**config.mk**
```make
export PLATFORM = ihp-sg13g2
export DESIGN_NAME = hi_rr_arbitor
export DESIGN_NICKNAME = d
export VERILOG_FILES = /design/src/rtl/hi_rr_arbitor.sv
export SDC_FILE = /design/constraint.sdc
export NUM_CORES = 1
export LEC_CHECK = 0
export ABC_CLOCK_PERIOD_IN_PS = 2300
export BUFFER_PORTS_ARGS = -buffer_cell sg13g2_buf_2
export CAP_MARGIN = 20
export CORE_AREA = 22 22 264 267
export CTS_BUF_LIST = sg13g2_buf_8 sg13g2_buf_16
export CTS_CLUSTER_DIAMETER = 200
export DETAILED_ROUTE_END_ITERATION = 10
export DIE_AREA = 0 0 286 289
export HOLD_SLACK_MARGIN = 0.03
export PLACE_DENSITY_LB_ADDON = 0.2
export SYNTH_ARGS = -nofsm -noshare
export SYNTH_HDL_FRONTEND = slang
export SYNTH_SLANG_ARGS = --single-unit
```
**constraint.sdc**
```tcl
create_clock -name ifclk -period 2.3 [get_ports ifclk]
set_input_delay 0.575 -clock ifclk [delete_from_list [all_inputs] [get_ports ifclk]]
set_output_delay 0.575 -clock ifclk [all_outputs]
set_load 0.01 [all_outputs]
```
**src/rtl/hi_rr_arbitor.sv**
```systemverilog
// Shares one register-access device port among NUM_HOSTS hosts. An owner keeps the port until
// it drops both mode bits; read requests raised while a host waits are replayed once it owns the port.
module hi_rr_arbitor #(
    parameter int unsigned NUM_HOSTS = 4,
    parameter int unsigned RR_EN     = 1,
    parameter int unsigned TERM_W    = 16,
    parameter int unsigned ADDR_W    = 32,
    parameter int unsigned LEN_W     = 32,
    parameter int unsigned DATA_W    = 32,
    parameter int unsigned STAT_W    = 16,
    localparam int unsigned GW       = ($clog2(NUM_HOSTS) > 0) ? $clog2(NUM_HOSTS) : 1
) (
    input  logic                          ifclk,
    input  logic                          reset,

    input  logic [NUM_HOSTS*TERM_W-1:0]   I_di_term_addr,
    input  logic [NUM_HOSTS*ADDR_W-1:0]   I_di_reg_addr,
    input  logic [NUM_HOSTS*LEN_W-1:0]    I_di_len,
    input  logic [NUM_HOSTS*DATA_W-1:0]   I_di_reg_datai,
    input  logic [NUM_HOSTS-1:0]          I_di_read_mode,
    input  logic [NUM_HOSTS-1:0]          I_di_read_req,
    input  logic [NUM_HOSTS-1:0]          I_di_read,
    input  logic [NUM_HOSTS-1:0]          I_di_write,
    input  logic [NUM_HOSTS-1:0]          I_di_write_mode,

    output logic [NUM_HOSTS-1:0]          O_di_read_rdy,
    output logic [NUM_HOSTS-1:0]          O_di_write_rdy,
    output logic [NUM_HOSTS*DATA_W-1:0]   O_di_reg_datao,
    output logic [NUM_HOSTS*STAT_W-1:0]   O_di_transfer_status,

    output logic [TERM_W-1:0]             di_term_addr,
    output logic [ADDR_W-1:0]             di_reg_addr,
    output logic [LEN_W-1:0]              di_len,
    output logic [DATA_W-1:0]             di_reg_datai,
    output logic                          di_read_mode,
    output logic                          di_read_req,
    output logic                          di_read,
    output logic                          di_write,
    output logic                          di_write_mode,

    input  logic                          di_read_rdy,
    input  logic                          di_write_rdy,
    input  logic [DATA_W-1:0]             di_reg_datao,
    input  logic [STAT_W-1:0]             di_transfer_status,

    output logic [GW-1:0]                 grant,
    output logic                          grant_valid
);

    typedef enum logic [1:0] {
        ST_IDLE   = 2'd0,
        ST_ACTIVE = 2'd1,
        ST_TURN   = 2'd2
    } state_e;

    state_e               state_q, state_d;
    logic [GW-1:0]        grant_q, grant_d;
    logic [GW-1:0]        last_grant_q, last_grant_d;
    logic                 first_q, first_d;
    logic [NUM_HOSTS-1:0] pend_rd_q, pend_rd_d;

    logic [NUM_HOSTS-1:0] req_c;
    logic [NUM_HOSTS-1:0] own_c;
    logic                 owner_mode_c;
    logic                 replay_c;
    logic [GW-1:0]        lo_pick_c, hi_pick_c, pick_c;
    logic                 lo_valid_c, hi_valid_c, pick_valid_c;

    // One-hot owner decode; empty outside ACTIVE so every host-facing path is masked there.
    always_comb begin
        req_c = I_di_read_mode | I_di_write_mode;
        own_c = '0;
        for (int unsigned k = 0; k < NUM_HOSTS; k++) begin
            own_c[k] = (state_q == ST_ACTIVE) && (GW'(k) == grant_q);
        end
        owner_mode_c = |(own_c & req_c);
        replay_c     = first_q & |(own_c & pend_rd_q);
    end

    // Arbiter: descending scan leaves the lowest requester overall and the lowest one above last_grant.
    always_comb begin
        lo_pick_c  = '0;
        hi_pick_c  = '0;
        lo_valid_c = 1'b0;
        hi_valid_c = 1'b0;
        for (int k = int'(NUM_HOSTS) - 1; k >= 0; k--) begin
            if (req_c[k]) begin
                lo_pick_c  = GW'(k);
                lo_valid_c = 1'b1;
                if ((RR_EN != 0) && (GW'(k) > last_grant_q)) begin
                    hi_pick_c  = GW'(k);
                    hi_valid_c = 1'b1;
                end
            end
        end
        pick_c       = hi_valid_c ? hi_pick_c : lo_pick_c;
        pick_valid_c = lo_valid_c;
    end

    // State register.
    always_ff @(posedge ifclk) begin
        if (reset) begin
            state_q      <= ST_IDLE;
            grant_q      <= '0;
            last_grant_q <= GW'(NUM_HOSTS - 1);
            first_q      <= 1'b0;
            pend_rd_q    <= '0;
        end else begin
            state_q      <= state_d;
            grant_q      <= grant_d;
            last_grant_q <= last_grant_d;
            first_q      <= first_d;
            pend_rd_q    <= pend_rd_d;
        end
    end

    // Next-state logic; a waiting host's read_req is remembered, and set beats clear.
    always_comb begin
        state_d      = state_q;
        grant_d      = grant_q;
        last_grant_d = last_grant_q;
        first_d      = 1'b0;
        pend_rd_d    = (pend_rd_q & ~(own_c & {NUM_HOSTS{first_q}})) | (I_di_read_req & ~own_c);
        unique case (state_q)
            ST_IDLE: begin
                if (pick_valid_c) begin
                    state_d = ST_ACTIVE;
                    grant_d = pick_c;
                    first_d = 1'b1;
                end
            end
            ST_ACTIVE: begin
                if (!owner_mode_c) begin
                    state_d      = ST_TURN;
                    last_grant_d = grant_q;
                end
            end
            ST_TURN: state_d = ST_IDLE;
            default: state_d = ST_IDLE;
        endcase
    end

    // Output logic: owner's fields forward to the device, device responses return to the owner only.
    always_comb begin
        di_term_addr         = '0;
        di_reg_addr          = '0;
        di_len               = '0;
        di_reg_datai         = '0;
        di_read_mode         = 1'b0;
        di_read_req          = 1'b0;
        di_read              = 1'b0;
        di_write             = 1'b0;
        di_write_mode        = 1'b0;
        O_di_read_rdy        = '0;
        O_di_write_rdy       = '0;
        O_di_reg_datao       = '0;
        O_di_transfer_status = '0;
        grant                = grant_q;
        grant_valid          = (state_q == ST_ACTIVE);
        for (int unsigned k = 0; k < NUM_HOSTS; k++) begin
            if (own_c[k]) begin
                di_term_addr  = I_di_term_addr[k*TERM_W +: TERM_W];
                di_reg_addr   = I_di_reg_addr[k*ADDR_W +: ADDR_W];
                di_len        = I_di_len[k*LEN_W +: LEN_W];
                di_reg_datai  = I_di_reg_datai[k*DATA_W +: DATA_W];
                di_read_mode  = I_di_read_mode[k];
                di_read_req   = I_di_read_req[k] | replay_c;
                di_read       = I_di_read[k];
                di_write      = I_di_write[k];
                di_write_mode = I_di_write_mode[k];
                O_di_read_rdy[k]                         = di_read_rdy;
                O_di_write_rdy[k]                        = di_write_rdy;
                O_di_reg_datao[k*DATA_W +: DATA_W]       = di_reg_datao;
                O_di_transfer_status[k*STAT_W +: STAT_W] = di_transfer_status;
            end
        end
    end

endmodule

```
==> impl_metrics.tcl, run 1 <==
set metrics [dict create \
    status "finished, final reports clean" \
    synth_area_um2 7620 \
    drc 0 \
    path_cells "inv_1, nor3_2, buf_4, buf_1, buf_1, buf_1, and2_1, buf_2" \
    max_stage_delay_ns 0.24 \
    cts_tree "built" \
    crit_path_top_delay_cell "dfrbpq_1" \
    synth_common_cells "230 x a22oi_1, 201 x and2_1, 122 x nand2_1" \
    root_buffer "buf_8" \
    clockPowerShare 0.050 \
    crit_buf_inv 6 \
    grtUsagemetal3 0.168 \
    endpoint_kind "primary output" \
    leakagePower_uw 2.77 \
    finalSetupViolCount 0 \
    switching_share 0.486 \
    max_freq_mhz 472 \
    grt_start_max_net_pins 9 \
    netlist_instances 713 \
    internal_power_uw 1520 \
    cp_common_cell "buf_1" \
    seq_area_um2 539 \
    pin_count 840 \
    seqPwrFrac 0.110 \
    tapCellCount 0 \
    critical_path_class "reg2out" \
    vdd_drop_max_mv 4.11 \
    yosys_warnings 1 \
    coreArea_um2 58500 \
    nNetsFinal 2139 \
    layout_setup_ws_ns 0.179 \
    core.rowCount 64 \
    pre_cts_ws_ns 0.253 \
    area_growth_pct 101 \
    place.gp.congestion 0.690 \
    wire_per_inst_um 41.0 \
    fp.dieW_um 286 \
    path_delay_family "buffers and inverters" \
    hold_viol 0 \
    cellPowerDensity_nw_per_um2 194 \
    antenna_found_initial 0 \
    rsz0062_at_grt "no" \
    critPathLaunchType "flip-flop" \
    fin_crit_sh 0.922 \
    whs_ns 0.308 \
    track_usage 0.0976 \
    cts_hold_buf 0 \
    drv_fanout 0 \
    grt_pass1_wl_um 85900 \
    dominantRegCellSynth "dfrbpq_1" \
    grtUsagemetal2 0.222 \
    dp.cells 1614 \
    combPwrFrac 0.840 \
    post-cts-setup-buffer-count 0 \
    diodes 0 \
    synth.distinct_cells 33 \
    dpl-instance-area_um2 15200 \
    synth-seq-cells 11 \
    h-tree-depth 1 \
    hp-class "reg2reg" \
    drv_cap 0 \
    yosys-top-cells-area "a22oi_1 33%, and2_1 24%, nand2_1 12%" \
    routed_wl_um 66300 \
    design_area_um2 15300 \
    clk_latency_ns 0.13 \
    overflow 0 \
    setup_tns_ns 0 \
    synthMostInstantiatedCell "a22oi_1" \
    netSwitchingPower_uw 1440 \
    instances_no_fill 1618 \
    yosys_area_um2 7610 \
    clkTransAtPathRegs_ns 0.03 \
    vias_per_cell 5.60 \
    firstDrtPassIters 5 \
    gr-max-usage-layer "Metal2" \
    drt-initial-drc-count 607 \
    multi_input_area_um2 5890 \
    synth-seq-area-share 0.0708 \
    io_buffers 839 \
    tightest_slew_ns 0.244 \
    relSlewSlack 0.903 \
    layout-drive-gt1-share 0.549 \
    synth_top_area_share 0.328 \
    metal4_usage 0.00403 \
    cts_buffers 3 \
    post-dp-hpwl_um 61100 \
    clock_skew_ns 0.00139 \
    min_period_ns 2.12 \
    clock_path_buffers 2 \
    cp_data_required_time_ns 1.73 \
    syn_area_per_cell_um2 10.7 \
    yosys.area.top_type "a22oi_1" \
    start_util 0.130 \
    cts.sinks 11 \
    n_fill_cell 4322 \
    cp_max_fo 8 \
    arrival_ns 1.55 \
    finalMaxSlewViolations 0 \
    vias 9062 \
    die_area_um2 82700 \
    die_h_um 289 \
    grt_pass1_vias 9240 \
    ant_nets 0 \
]
-- kinds of logic (layout without fill, tap and decap cells) --
logic type | Yosys count | in the layout | share of synthesized area
compound gates | 255 | 255 | 0.360
buf+inv | 87 | 982 | 0.158
flops | 11 | 11 | 0.0708
mux | 4 | 4 | 0.0122
other cells | 1 | 11 | 0.000953
simple gates | 355 | 355 | 0.398
-- metrics by stage --
stage / power, uW / util
after floorplan: 1520 / -
after global placement: 2840 / 0.260
after detailed placement: 2840 / 0.260
after CTS: 2990 / 0.261
after global routing: 3190 / 0.262
final: 2970 / 0.262
-- state kept, by name, indices dropped and copies added, names as in the netlist --
| register | flops |
|---|---|
| first_q | 1 |
| grant | 2 |
| last_grant_q | 2 |
| pend_rd_q | 4 |
| state_q | 2 |
-- tightest hold or removal path: cells and delay by family (launching register included) --
kind | cells | cell delay (ns)
compound gates | 2 | 0.09
flops | 1 | 0.18
-- power groups by stage --
stage | clock [uW] | combinational, uW | sequential (uW)
floorplan | 0 | 1200 | 319
global placement | 0 | 2510 | 328
detailed placement | 0 | 2510 | 329
CTS | 150 | 2510 | 327
global route | 157 | 2700 | 330
finish | 148 | 2490 | 326
-- area by class of cell --
| cell class | count | area share |
|---|---|---|
| clock buffers | 3 | 0.00462 |
| multi-input cells | 614 | 0.384 |
| flip-flops and latches | 11 | 0.0352 |
| tie cells | 11 | 0.00522 |
| repair buffers | 970 | 0.567 |
| inverters | 8 | 0.00332 |
| clock inverters | 1 | 0.000356 |
-- what timing repair did --
item,CTS,global route
resized for setup,0,3
endpoints found under the setup margin,0,20
endpoints found under the hold margin,0,0
-- per-layer routing --
layer   vias up  routed length (um)
Metal4       14                2340
Metal2     4411               31500
Metal5        -                 353
Metal1     4384                   -
Metal3      253               32100
-- final timing paths --
| kind | startpoint | endpoint | slack (ns) | depth (start not counted) |
|---|---|---|---|---|
| max reg2reg | grant[0] | state_q[1] | 1.03 | 6 |
| min | pend_rd_q[0] | pend_rd_q[0] | 0.31 | 2 |
| min reg2reg | pend_rd_q[0] | pend_rd_q[0] | 0.31 | 2 |
| max | grant[1] | O_di_transfer_status[46] | 0.18 | 8 |
-- placed cells by master (no fill, tap or decap), drive strengths merged, types with 3 or more instances in the layout --
master / n
nand2b: 3
nor2: 10
nand3: 3
nor4: 4
dfrbpq: 11
buf: 973
a22oi: 230
nand2: 122
nor3: 3
or2: 3
inv: 9
and2: 202
tiehi: 11
a21oi: 12
mux2: 3
o21ai: 9
Note: power is estimated with default switching activity, not from simulation.
==> run 2: changes to the inputs <==
Settings changed: ABC_AREA from default to 1, CORE_AREA 22 22 264 267 to 18 18 266 269, DIE_AREA 0 0 286 289 to 0 0 284 287.
==> run 2 against run 1 <==
Compared with the run above:
- clock-buffer cell count is the same
- sequential power increased by 16%
- global-route usage up 0.26 points
- area after synthesis shrank 7.2%
- hold slack barely moved
- total power rose by 58%
- setup slack better by 0.0023 ns
- clock power is 3% higher
- synthesized cell count grew 8.6%
- cell count grew 3.9%
- combinational power up 67%
==> impl_metrics.tcl, run 2 <==
set metrics [dict create \
    post-cts-setup-buffer-count 0 \
    nNetsFinal 2202 \
    syn_area_per_cell_um2 9.14 \
    overflow 0 \
    antenna_found_initial 0 \
    netlist_instances 774 \
    regMostFlops "pend_rd_q" \
    clock_path_buffers 2 \
    cellPowerDensity_nw_per_um2 308 \
    internal_power_uw 2120 \
    finalMaxSlewViolations 0 \
    synth-seq-area-share 0.0762 \
    leakagePower_uw 2.98 \
    cts.sinks 11 \
    ant_nets 0 \
    yosys_warnings 1 \
    path_cells "nand3_1, nor2_2, buf_2, buf_2, buf_1, a22oi_1, nand2_1, buf_2" \
    setup_tns_ns 0 \
    path_delay_family "buffers and inverters" \
    clockPowerShare 0.032 \
    hold_viol 0 \
    relSlewSlack 0.911 \
    critPathLaunchType "flip-flop" \
    crit_path_top_delay_cell "dfrbpq_1" \
    endpoint_kind "primary output" \
    cts_hold_buf 0 \
    r2r_slack_ns 0.79 \
    yosys_area_um2 7070 \
    synth.distinct_cells 25 \
    wl_metal4_um 2620 \
    io_buffers 839 \
    layout-drive-gt1-share 0.525 \
    rr_endpoint "last_grant_q[1]" \
    vdd_drop_max_mv 6.59 \
    max_freq_mhz 472 \
    fin_crit_sh 0.921 \
    rsz0062_at_grt "no" \
    final_common_cell "buf_2" \
    pin_count 840 \
    rr_worst_depth 9 \
    wl_metal3_um 32400 \
    wire_per_inst_um 39.8 \
    hp-class "reg2reg" \
    track_usage 0.100 \
    cp_max_fo 8 \
    die_area_um2 81500 \
    synthMostInstantiatedCell "a22oi_1" \
    max_stage_delay_ns 0.21 \
    multi_input_area_um2 5430 \
    synth_top_area_share 0.348 \
    cp_data_required_time_ns 1.73 \
    final_util 0.246 \
    drc 0 \
    critical_path_class "reg2out" \
    hold_start "pend_rd_q[2]" \
    coreArea_um2 61800 \
    vias_per_cell 5.60 \
    dominantRegCellSynth "dfrbpq_1" \
    routed_wl_um 67000 \
    grt_pass1_vias 9506 \
    worstReg2RegStart "grant[0]" \
    finalSetupViolCount 0 \
    vias 9410 \
    seqPwrFrac 0.081 \
    holdPathEnd "pend_rd_q[2]" \
    yosys-top-cells-area "a22oi_1 35%, nor2_1 22%, nand2_1 14%" \
    drt-initial-drc-count 757 \
    yosys.area.top_type "a22oi_1" \
    clock_skew_ns 0.00165 \
    h-tree-depth 1 \
    netSwitchingPower_uw 2560 \
    hold_depth 2 \
    cts_tree "built" \
    seq_area_um2 539 \
    n_fill_cell 4635 \
    grt_pass1_wl_um 87300 \
    grt_start_max_net_pins 9 \
    wirelength_metal2_um 32000 \
    cts_resized 0 \
    arrival_ns 1.54 \
    area_growth_pct 115 \
    tapCellCount 0 \
    die_h_um 287 \
    drv_fanout 0 \
    clk_latency_ns 0.13 \
    crit_buf_inv 4 \
    synth-seq-cells 11 \
    combPwrFrac 0.887 \
    switching_share 0.547 \
    status "finished, final reports clean" \
    root_buffer "buf_8" \
    cts_buffers 3 \
    synth_area_um2 7080 \
    largest_reg_flops 4 \
    post-dp-hpwl_um 61000 \
    drv_cap 0 \
    cp_common_cell "buf_2" \
    min_period_ns 2.12 \
    start_util 0.115 \
    most-common-layout-cells "863 x buf_2, 227 x a22oi_1, 214 x nor2_1" \
    firstDrtPassIters 5 \
    place.gp.congestion 0.673 \
    tightest_slew_ns 0.222 \
    highest_layer "Metal5" \
    core.rowCount 66 \
    fp.dieW_um 284 \
    clkTransAtPathRegs_ns 0.03 \
    diodes 0 \
    synth_common_cells "227 x a22oi_1, 214 x nor2_1, 135 x nand2_1" \
]
[run 2: kinds of logic after synthesis]
kind of cell    count (synthesis)  synth area share
other cells                     1           0.00103
flops                          11            0.0762
buf+inv                       144             0.156
simple gates                  372             0.390
compound gates                246             0.377
[run 2: layer usage]
layer   GRT usage  vias up
Metal1          -     4498
Metal2      0.231     4577
Metal3      0.174      329
Metal4    0.00177        6
Metal5          0        -
[run 2: worst reg2reg max path: stages, from the launching register on]
cell      delay [ns]
dfrbpq_1        0.26
inv_1           0.14
nand3_1         0.12
inv_4           0.07
buf_2           0.12
buf_2           0.14
a22oi_1         0.21
nand3_1         0.19
a21oi_1         0.10
nand2_1         0.05
[run 2: worst max-delay path by stage]
| stage | slack [ns] | endpoint | start | cells after the start |
|---|---|---|---|---|
| 4_1_cts | 0.17 | di_len[0] | state_q[1] | 9 |
| 3_3_place_gp | 0.33 | di_len[30] | state_q[1] | 9 |
| 3_5_place_dp | 0.31 | di_len[0] | state_q[1] | 9 |
| 6_report | 0.18 | di_len[2] | grant[1] | 8 |
| 5_1_grt | 0.003 | di_reg_addr[0] | state_q[1] | 9 |
| 2_1_floorplan | 0.80 | di_len[0] | grant[1] | 7 |
[run 2: power by group through the flow]
stage,clock [uW],combinational [uW],sequential (uW)
finish,152,4150,379
global route,158,4540,384
CTS,152,4180,378
detailed placement,0,4170,380
global placement,0,4230,381
floorplan,0,1770,373
[run 2: final cells by class]
type,instances,area share
flip-flops and latches,11,0.0354
repair buffers,966,0.572
clock buffers,3,0.00465
multi-input cells,618,0.357
inverters,71,0.0262
tie cells,11,0.00524
clock inverters,1,0.000358
[run 2: metrics by stage]
| stage | hold WS [ns] | power [uW] | area [um2] | std cells | setup WS [ns] |
|---|---|---|---|---|---|
| after global routing | 0.325 | 5080 | 15200 | 1681 | 0.00311 |
| after CTS | 0.312 | 4710 | 15200 | 1681 | 0.169 |
| after detailed placement | 0.302 | 4550 | 15100 | 1677 | 0.308 |
| after global placement | 0.300 | 4610 | 15100 | 1677 | 0.328 |
| after floorplan | 0.288 | 2140 | 7150 | 784 | 0.800 |
| final | 0.308 | 4680 | 15200 | 1681 | 0.182 |
